`src/rtl/ones_count_pkg.sv`:
```
// Shared types and 7-segment encoding for the ones-count display block.
// Segment order is {g,f,e,d,c,b,a}; a 0 lights the segment.
package ones_count_pkg;

  typedef enum logic [1:0] {
    IDLE  = 2'd0,
    COUNT = 2'd1,
    DONE  = 2'd2
  } state_t;

  localparam logic [6:0] SEG_0 = 7'b1000000;
  localparam logic [6:0] SEG_1 = 7'b1111001;
  localparam logic [6:0] SEG_2 = 7'b0100100;
  localparam logic [6:0] SEG_3 = 7'b0110000;
  localparam logic [6:0] SEG_4 = 7'b0011001;
  localparam logic [6:0] SEG_5 = 7'b0010010;
  localparam logic [6:0] SEG_6 = 7'b0000010;
  localparam logic [6:0] SEG_7 = 7'b1111000;
  localparam logic [6:0] SEG_8 = 7'b0000000;
  localparam logic [6:0] SEG_9 = 7'b0010000;
  localparam logic [6:0] SEG_A = 7'b0001000;
  localparam logic [6:0] SEG_B = 7'b0000011;
  localparam logic [6:0] SEG_C = 7'b1000110;
  localparam logic [6:0] SEG_D = 7'b0100001;
  localparam logic [6:0] SEG_E = 7'b0000110;
  localparam logic [6:0] SEG_F = 7'b0001110;

  function automatic logic [6:0] seg7_hex(input logic [3:0] v);
    logic [6:0] s;
    case (v)
      4'h0:    s = SEG_0;
      4'h1:    s = SEG_1;
      4'h2:    s = SEG_2;
      4'h3:    s = SEG_3;
      4'h4:    s = SEG_4;
      4'h5:    s = SEG_5;
      4'h6:    s = SEG_6;
      4'h7:    s = SEG_7;
      4'h8:    s = SEG_8;
      4'h9:    s = SEG_9;
      4'hA:    s = SEG_A;
      4'hB:    s = SEG_B;
      4'hC:    s = SEG_C;
      4'hD:    s = SEG_D;
      4'hE:    s = SEG_E;
      default: s = SEG_F;
    endcase
    return s;
  endfunction

endpackage

```
`src/rtl/ones_count_display_sync.sv`:
```
// Multi-flop synchroniser for a single asynchronous level input.
// Clears to 0 on reset so a held request is re-detected afterwards.
module bit_sync #(
  parameter int STAGES = 2
) (
  input  logic clk,
  input  logic rst_n,
  input  logic d,
  output logic q
);

  logic [STAGES-1:0] sync_q;

  always_ff @(posedge clk or negedge rst_n) begin
    if (!rst_n) sync_q <= '0;
    else        sync_q <= {sync_q[STAGES-2:0], d};
  end

  assign q = sync_q[STAGES-1];

endmodule

```
`src/rtl/ones_count_display.sv`:
```
// Serial population count of data_in after a synchronised start request,
// shown on one active-low 7-segment digit.
module ones_count_display
  import ones_count_pkg::*;
#(
  parameter int WIDTH       = 8,
  parameter int CNT_W       = $clog2(WIDTH + 1),
  parameter int SYNC_STAGES = 2
) (
  input  logic             clk,
  input  logic             reset,
  input  logic             start,
  input  logic [WIDTH-1:0] data_in,
  output logic [CNT_W-1:0] num_ones,
  output logic             done,
  output logic [6:0]       hex
);

  state_t           state;
  logic [WIDTH-1:0] shift_reg;
  logic             start_s;

  bit_sync #(.STAGES(SYNC_STAGES)) u_start_sync (
    .clk   (clk),
    .rst_n (reset),
    .d     (start),
    .q     (start_s)
  );

  // Shifting stops as soon as no set bits remain, so the run length
  // depends on the highest set bit rather than on WIDTH.
  always_ff @(posedge clk or negedge reset) begin
    if (!reset) begin
      state     <= IDLE;
      shift_reg <= '0;
      num_ones  <= '0;
      hex       <= SEG_0;
    end else begin
      hex <= seg7_hex(4'(num_ones));
      case (state)
        IDLE: begin
          shift_reg <= data_in;
          if (start_s) begin
            state    <= COUNT;
            num_ones <= '0;
          end
        end
        COUNT: begin
          if (shift_reg == '0) begin
            state <= DONE;
          end else begin
            num_ones  <= num_ones + CNT_W'(shift_reg[0]);
            shift_reg <= shift_reg >> 1;
          end
        end
        DONE: begin
          if (!start_s) state <= IDLE;
        end
        default: state <= IDLE;
      endcase
    end
  end

  assign done = (state == DONE);

endmodule

```
`config.mk`:
```
export PLATFORM = ihp-sg13g2
export DESIGN_NAME = ones_count_display
export DESIGN_NICKNAME = d
export VERILOG_FILES = /design/src/rtl/ones_count_pkg.sv /design/src/rtl/ones_count_display_sync.sv /design/src/rtl/ones_count_display.sv
export SDC_FILE = /design/constraint.sdc
export NUM_CORES = 1
export LEC_CHECK = 0
export BUFFER_PORTS_ARGS = -buffer_cell sg13g2_buf_2
export CAP_MARGIN = 20
export CORE_MARGIN = 22
export CORE_UTILIZATION = 51
export CTS_BUF_LIST = sg13g2_buf_8
export DETAILED_ROUTE_END_ITERATION = 7
export PLACE_DENSITY = 0.86
export REMOVE_ABC_BUFFERS = 1
export SLEW_MARGIN = 15
export SYNTH_ARGS = -nofsm -noshare
export SYNTH_HDL_FRONTEND = slang
export SYNTH_SLANG_ARGS = --single-unit
```
`constraint.sdc`:
```
create_clock -name clk -period 1.15 [get_ports clk]
set_clock_uncertainty 0.15 [all_clocks]
set_input_delay 0.2875 -clock clk [delete_from_list [all_inputs] [get_ports clk]]
set_output_delay 0.2875 -clock clk [all_outputs]
set_load 0.005 [all_outputs]
```
==> results.yml, run 1 <==
timing:
  slew_headroom: 0.911
  period_needed_ns: 1.13
  drv_fanout: 0
  report.final.slew_viol_count: 0
  fin_tns_setup_ns: 0
  fin_crit_sh: 0.986
  hold_viol: 0
  post-route-worst-setup-slack_ns: 0.0164
  tightest_slew_ns: 0.222
  fmax_mhz: 882
  setup_viol: 0
  rsz0062_at_grt: "true"
floorplan:
  initial_core_util: 0.526
  dieArea_um2: 12000
  num_tap_cells: 0
  core_um2: 4190
  die_w_um: 110
  row_count: 17
  fp.dieH_um: 110
  io_pins: 23
clock_network:
  insertion_delay_ns: 0.14
  cts_buffers: 5
  cts-htree-levels: 2
  clock_path_buffers: 2
  holdBufCountCts: 0
  cts_root_buf: "buf_8"
  clkTransAtPathRegs_ns: 0.03
  cts_sinks: 23
  tritoncts: "done"
placement:
  place_ws_ns: 0.00719
  place_area_um2: 2500
  place_congestion: 0.530
  post-dp-hpwl_um: 3140
  io_buffer_count: 22
setup_path:
  crit_top_cell: "or4_1"
  startpoint_type: "flip-flop"
  crit_chain: "or4_1 > or4_1 > a221oi_1"
  worstPathMaxFanout: 6
  end_kind: "flip-flop"
  path_buf_inv: 0
  cpPeakStageDelay_ns: 0.29
  critical_path_class: "reg2reg"
  reg2reg_slack_ns: 0.02
  critPathTopFamily: "simple AND/OR/NAND/NOR gates"
  required_ns: 1.00
  cp.arrival_ns: 0.98
  slowest_stage: "or4_1"
global_routing:
  grt_max_degree: 9
  grt-ovfl-total: 0
  grt.total_usage: 0.0507
  antenna_found_initial: 0
  grt_pass1_wl_um: 6610
  grt_pass1_vias: 1044
logic_synthesis:
  synth-seq-cells: 23
  netlist_instances: 130
  synth.avg_cell_area_um2: 17.0
  synth.distinct_cells: 25
  synth_top_area_cell: "dfrbpq_1"
  synth_top_area_share: 0.511
  yosysWarnings: 1
  synth_seq_area_share: 0.511
  ys_top_cells_by_area: "dfrbpq_1 (51%), mux2_1 (8.2%), o21ai_1 (6.6%)"
  synth_area_um2: 2200
route:
  routedWlPerCell_um: 23.6
  ant_nets: 0
  via_count: 1054
  wl_um: 4050
  drc: 0
  drt_iter0_markers: 92
  viasPerCell: 6.13
  dr.pass1.iters: 4
final_layout:
  nets: 184
  largest_reg_flops: 8
  area_delta_synth_final_pct: 19.8
  fin_area_um2: 2640
  drive_above_1_share: 0.215
  diodes: 0
job:
  max_cap_viol_count: 0
power:
  leakagePower_uw: 0.111
  power_density_nw_per_um2: 1260
  ir_drop_mv: 11.6
hold_path:
  hold_path.class: "reg2reg"
status:
  outcome: "complete, no violations"
## Yosys cell counts (all sizes together)
master	instances
nor3	7
inv	7
a22oi	3
buf	9
dfrbpq	23
nor2b	7
a21o	1
nand2	6
or4	2
nor2	9
xnor2	1
a21oi	7
mux2	11
o21ai	16
nand3b	1
and2	3
or2	3
nand2b	3
a221oi	4
nand4	2
nand3	3
or3	2
## placed cells by master, fill, tap and decap left out, types with 4 or more instances in the layout
master | Yosys | routed
a21oi_1 | 7 | 7
a221oi_1 | 4 | 4
buf_1 | 8 | 17
buf_2 | 0 | 27
buf_8 | 0 | 5
dfrbpq_1 | 23 | 21
inv_1 | 7 | 8
mux2_1 | 10 | 10
nand2_1 | 6 | 6
nor2_1 | 9 | 9
nor2b_1 | 7 | 7
nor3_1 | 7 | 7
o21ai_1 | 16 | 16
## cells by family (layout without fill, tap and decap cells)
family / Yosys count / in the layout / share of synthesized area
xor+xnor: 1 / 1 / 0.00658
flops: 23 / 23 / 0.511
compound gates: 31 / 31 / 0.142
simple gates: 48 / 48 / 0.199
mux: 11 / 11 / 0.0914
buf+inv: 16 / 58 / 0.0502
## repair_timing
| item | in CTS | in global routing |
|---|---|---|
| pin swaps | 1 | 5 |
| resized for setup | 0 | 4 |
| setup endpoints to repair | 2 | 7 |
| setup buffers | 0 | 1 |
## worst paths after layout
path | from | end | cells past startpoint
min in group asynchronous | reset | shift_reg[2] | 1
setup / recovery | shift_reg[3] | shift_reg[4] | 3
hold reg to reg | u_start_sync.sync_q[0] | u_start_sync.sync_q[1] | 0
setup reg to reg | shift_reg[3] | shift_reg[4] | 3
hold / removal | u_start_sync.sync_q[0] | u_start_sync.sync_q[1] | 0
max in group asynchronous | reset | shift_reg[7] | 2
## where the power goes
part,internal (uW),switching (uW)
sequential,1520,137
clock,323,195
combinational,577,568
total,2420,901
## cell type report
cell class | count | area [um^2]
Inverter | 7 | 38.1
Multi-Input combinational cell | 91 | 967
Timing Repair Buffer | 45 | 383
Clock buffer | 5 | 118
Fill cell | 231 | 1550
Sequential cell | 23 | 1130
Clock inverter | 1 | 5.44
## through the flow
step	cells	utilization	hold WS [ns]	total power, uW
after floorplan	121	-	0.0336	2340
after global placement	165	0.597	0.0362	2710
after detailed placement	165	0.597	0.0365	2780
after CTS	171	0.626	0.0438	3320
after global routing	172	0.630	0.0561	3530
final	172	0.630	0.0440	3320
## per-layer routing
metal   part of all wire  vias up  track usage  routed length, um
Metal1                 -      559            -                  -
Metal5                 0        -            0                  0
Metal3              0.41       34       0.0699               1650
Metal4             0.043        0      0.00200                175
Metal2              0.55      461        0.141               2230
(Power assumes the default switching activity.)
==> run 2, diff against run 1 <==
--- a/config.mk
+++ b/config.mk
@@ -5,6 +5,7 @@
 export SDC_FILE = /design/constraint.sdc
 export NUM_CORES = 1
 export LEC_CHECK = 0
+export ABC_AREA = 1
 export BUFFER_PORTS_ARGS = -buffer_cell sg13g2_buf_2
 export CAP_MARGIN = 20
 export CORE_MARGIN = 22
==> results.yml, run 2 <==
clock_network:
  holdBufCountCts: 0
  cts_resized: 0
  cts_buffers: 5
  tritoncts: "done"
  clock_path_buffers: 2
  postCtsSetupRepairBufs: 0
  cts_root_buf: "buf_8"
  cts-htree-levels: 2
  cts_sinks: 23
  clkTransAtPathRegs_ns: 0.03
  insertion_delay_ns: 0.14
floorplan:
  core_um2: 4160
  fp.dieH_um: 109
  initial_core_util: 0.522
  num_tap_cells: 0
  row_count: 17
  die_w_um: 109
  io_pins: 23
  dieArea_um2: 11900
hold_path:
  hold_path.class: "reg2reg"
global_routing:
  grt_pass1_wl_um: 6060
  antenna_found_initial: 0
  grt-ovfl-total: 0
  grt.total_usage: 0.0458
  grt_max_degree: 9
  grt_pass1_vias: 1048
route:
  drc: 0
  via_count: 1023
  routedWlPerCell_um: 19.0
  wl_um: 3580
  drt_iter0_markers: 48
  dr.pass1.iters: 4
  ant_nets: 0
  viasPerCell: 5.44
power:
  total_power_uw: 3270
  power_frac_clock: 0.155
  ir_drop_mv: 9.77
  power.internal_uw: 2330
  pwr-share-comb: 0.322
  power_density_nw_per_um2: 1290
  netSwitchingFraction: 0.290
  leakagePower_uw: 0.112
  seqPwrFrac: 0.522
  switchingPower_uw: 948
final_layout:
  finish.utilization: 0.610
  largest_reg_flops: 8
  fillers: 238
  diodes: 0
  final_cell_mix: "nand2_1 (47), dfrbpq_1 (23), buf_2 (23), inv_1 (17), nand3_1 (15)"
  layout_commonest_cell: "nand2_1"
  area_delta_synth_final_pct: 16.8
  drive_above_1_share: 0.213
  nets: 200
timing:
  setup_viol: 0
  rsz0062_at_grt: "false"
  slew_headroom: 0.914
  fin_tns_setup_ns: 0
  hold_viol: 0
  fmax_mhz: 920
  report.final.slew_viol_count: 0
  tightest_slew_ns: 0.215
  period_needed_ns: 1.09
  fin_crit_sh: 0.945
  holdWs_ns: 0.0439
  drv_fanout: 0
placement:
  place_congestion: 0.500
  post-dp-hpwl_um: 2880
  io_buffer_count: 22
logic_synthesis:
  synth_seq_area_share: 0.518
  synth_top_area_cell: "dfrbpq_1"
  synth_top_area_share: 0.518
  ys_top_cells_by_area: "dfrbpq_1 (52%), nand2_1 (16%), nand3_1 (6.3%)"
  synth.avg_cell_area_um2: 14.4
  synthFlopType: "dfrbpq_1"
  synth-seq-cells: 23
  yosysWarnings: 1
  yosysMostFrequentCell: "nand2_1"
  synth.distinct_cells: 17
  synth_area_um2: 2180
  netlist_instances: 151
  synth.top_cells.by_count: "nand2_1 (47), dfrbpq_1 (23), inv_1 (16)"
setup_path:
  worstPathMaxFanout: 6
  startpoint_type: "flip-flop"
  end_kind: "output pin"
  critical_path_class: "reg2out"
  required_ns: 0.71
  cp.arrival_ns: 0.65
status:
  outcome: "complete, no violations"
job:
  max_cap_viol_count: 0
==> run 2: cell count changes in the layout (fill, tap and decap cells not counted), sizes merged, moves of 8 or more <==
| cell | before | now |
|---|---|---|
| nand2 | 6 | 54 |
| buf | 50 | 38 |
| nand3 | 3 | 15 |
| mux2 | 11 | 0 |
| inv | 8 | 18 |
| nor2 | 9 | 17 |
==> run 2: layer usage <==
| layer | vias up | track usage | routed length [um] |
|---|---|---|---|
| Metal2 | 435 | 0.128 | 2100 |
| Metal1 | 574 | - | - |
| Metal4 | 0 | 0 | 52 |
| Metal3 | 14 | 0.0640 | 1430 |
| Metal5 | - | 0 | 0 |
==> run 2: path summary, 6_finish.rpt <==
check	slack, ns	from	endpoint	cells after the start
setup / recovery	0.06	num_ones[0]	num_ones[0]	2
hold / removal	0.04	u_start_sync.sync_q[0]	u_start_sync.sync_q[1]	0
setup reg to reg	0.11	num_ones[2]	num_ones[3]	6
hold reg to reg	0.04	u_start_sync.sync_q[0]	u_start_sync.sync_q[1]	0
max in group asynchronous	0.39	reset	hex[2]	2
min in group asynchronous	0.18	reset	num_ones[1]	1
==> run 2: final cells by class <==
class,count,area (um^2),share of cell area
multi-input combinational,109,905,0.356
timing repair buffer,33,281,0.111
inverter,17,105,0.0414
clock buffer,5,118,0.0464
clock inverter,1,5.44,0.00214
sequential,23,1130,0.443
==> run 2: metrics by stage <==
step | cell area, um^2 | setup slack, ns | instances
after CTS | 2540 | 0.0486 | 188
after floorplan | 2140 | 0.168 | 149
after global routing | 2540 | 0.00587 | 188
after detailed placement | 2420 | 0.117 | 182
after global placement | 2420 | 0.155 | 182
final | 2540 | 0.0632 | 188
==> run 2: worst max-delay path: stages (launching register included) <==
cell and delay [ns]:
dfrbpq_1 0.24, buf_1 0.16, buf_2 0.11
==> run 2: logic make-up (layout without fill, tap and decap cells) <==
logic type             count (synthesis)  in the layout  share of synthesized area
AND/OR/NAND/NOR                       96             96                      0.361
flip-flops                            23             23                      0.518
AO/OA/AOI/OAI                         13             13                     0.0550
buffers and inverters                 19             56                     0.0659
==> run 2: power by group through the flow <==
stage | Combinational, uW | Clock, uW | Sequential, uW
2_1_floorplan | 672 | 0 | 1710
3_3_place_gp | 1010 | 0 | 1710
3_5_place_dp | 1060 | 0 | 1720
4_1_cts | 1070 | 521 | 1710
5_1_grt | 1210 | 544 | 1730
6_report | 1060 | 509 | 1710
==> run 3, diff against run 2 <==
--- a/config.mk
+++ b/config.mk
@@ -13,6 +13,7 @@
 export CTS_BUF_LIST = sg13g2_buf_8
 export DETAILED_ROUTE_END_ITERATION = 7
 export PLACE_DENSITY = 0.86
+export RECOVER_POWER = 25
 export REMOVE_ABC_BUFFERS = 1
 export SLEW_MARGIN = 15
 export SYNTH_ARGS = -nofsm -noshare
==> results.yml, run 3 (synthesized netlist as in run 2, its figures left out) <==
status:
  outcome: "complete, no violations"
final_layout:
  fin_area_um2: 2540
  final_cell_mix: "nand2_1 (47), dfrbpq_1 (23), buf_2 (22), inv_1 (17), nand3_1 (15)"
  nets: 200
  fillers: 237
  layout_commonest_cell: "nand2_1"
  diodes: 0
  drive_above_1_share: 0.207
  largest_reg_flops: 8
  area_delta_synth_final_pct: 16.8
clock_network:
  cts_resized: 0
  cts-htree-levels: 2
  clkTransAtPathRegs_ns: 0.03
  holdBufCountCts: 0
  cts_sinks: 23
  cts_root_buf: "buf_8"
  tritoncts: "done"
  insertion_delay_ns: 0.14
  cts_buffers: 5
  clock_path_buffers: 2
  postCtsSetupRepairBufs: 0
setup_path:
  worstReg2RegStart: "num_ones[2]"
  critical_path_class: "reg2out"
  end_kind: "output pin"
  required_ns: 0.71
  cp.arrival_ns: 0.65
  worstReg2RegEnd: "num_ones[3]"
  reg2reg_slack_ns: 0.11
  startpoint_type: "flip-flop"
  rr_worst_depth: 6
  worstPathMaxFanout: 6
  critPathLaunch: "num_ones[0]"
job:
  max_cap_viol_count: 0
floorplan:
  num_tap_cells: 0
  io_pins: 23
  row_count: 17
  fp.dieH_um: 109
  initial_core_util: 0.522
  dieArea_um2: 11900
  core_um2: 4160
  die_w_um: 109
power:
  total_power_uw: 3270
  power_density_nw_per_um2: 1290
  power_frac_clock: 0.156
  netSwitchingFraction: 0.290
  seqPwrFrac: 0.522
  pwr-share-comb: 0.322
  ir_drop_mv: 9.77
  switchingPower_uw: 948
  power.internal_uw: 2330
  leakagePower_uw: 0.113
placement:
  place_area_um2: 2420
  post-dp-hpwl_um: 2880
  place_congestion: 0.500
  io_buffer_count: 22
timing:
  fmax_mhz: 920
  fin_crit_sh: 0.945
  setup_viol: 0
  fin_tns_setup_ns: 0
  drv_fanout: 0
  rsz0062_at_grt: "false"
  holdWs_ns: 0.0439
  period_needed_ns: 1.09
  tightest_slew_ns: 0.215
  slew_headroom: 0.914
  report.final.slew_viol_count: 0
  hold_viol: 0
route:
  drt_iter0_markers: 48
  wl_um: 3580
  routedWlPerCell_um: 19.0
  via_count: 1023
  ant_nets: 0
  drc: 0
  viasPerCell: 5.44
  dr.pass1.iters: 4
global_routing:
  grt_max_degree: 9
  antenna_found_initial: 0
  grt.total_usage: 0.0458
  grt_pass1_wl_um: 6060
  grt-ovfl-total: 0
  grt_pass1_vias: 1048
hold_path:
  holdPathEnd: "u_start_sync.sync_q[1]"
  hold_path.class: "reg2reg"
  min_from: "u_start_sync.sync_q[0]"
  hold_depth: 0
-- run 3: per-layer routing --
metal,global-route usage,vias up,wire (um)
Metal1,-,574,-
Metal2,0.128,435,2100
Metal3,0.0640,14,1430
Metal4,0,0,52
Metal5,0,-,0
-- run 3: worst max path at each step --
stage / end / depth (start not counted)
floorplan: num_ones[3] / 7
global placement: shift_reg[3] / 7
detailed placement: shift_reg[2] / 7
CTS: num_ones[0] / 2
global route: shift_reg[2] / 6
finish: num_ones[0] / 2
-- run 3: cell type report --
type,instances,area (um^2),share of cell area
repair buffers,33,279,0.110
inverters,17,105,0.0414
flip-flops and latches,23,1130,0.444
multi-input cells,109,905,0.356
clock buffers,5,118,0.0464
clock inverters,1,5.44,0.00214
-- run 3: power by group through the flow --
stage	Clock, uW	Combinational, uW	Sequential [uW]
floorplan	0	672	1710
global placement	0	1010	1710
global route	544	1210	1730
finish	509	1060	1710
CTS	521	1070	1710
detailed placement	0	1060	1720
-- run 3: critical path: stages, from the launching register on --
cell      delay, ns
dfrbpq_1       0.24
buf_1          0.16
buf_2          0.11
-- run 3: through the flow --
| step | utilization | setup WS (ns) | instances |
|---|---|---|---|
| floorplan | - | 0.168 | 149 |
| global placement | 0.581 | 0.155 | 182 |
| detailed placement | 0.581 | 0.117 | 182 |
| CTS | 0.610 | 0.0486 | 188 |
| global route | 0.610 | 0.00587 | 188 |
| finish | 0.610 | 0.0632 | 188 |
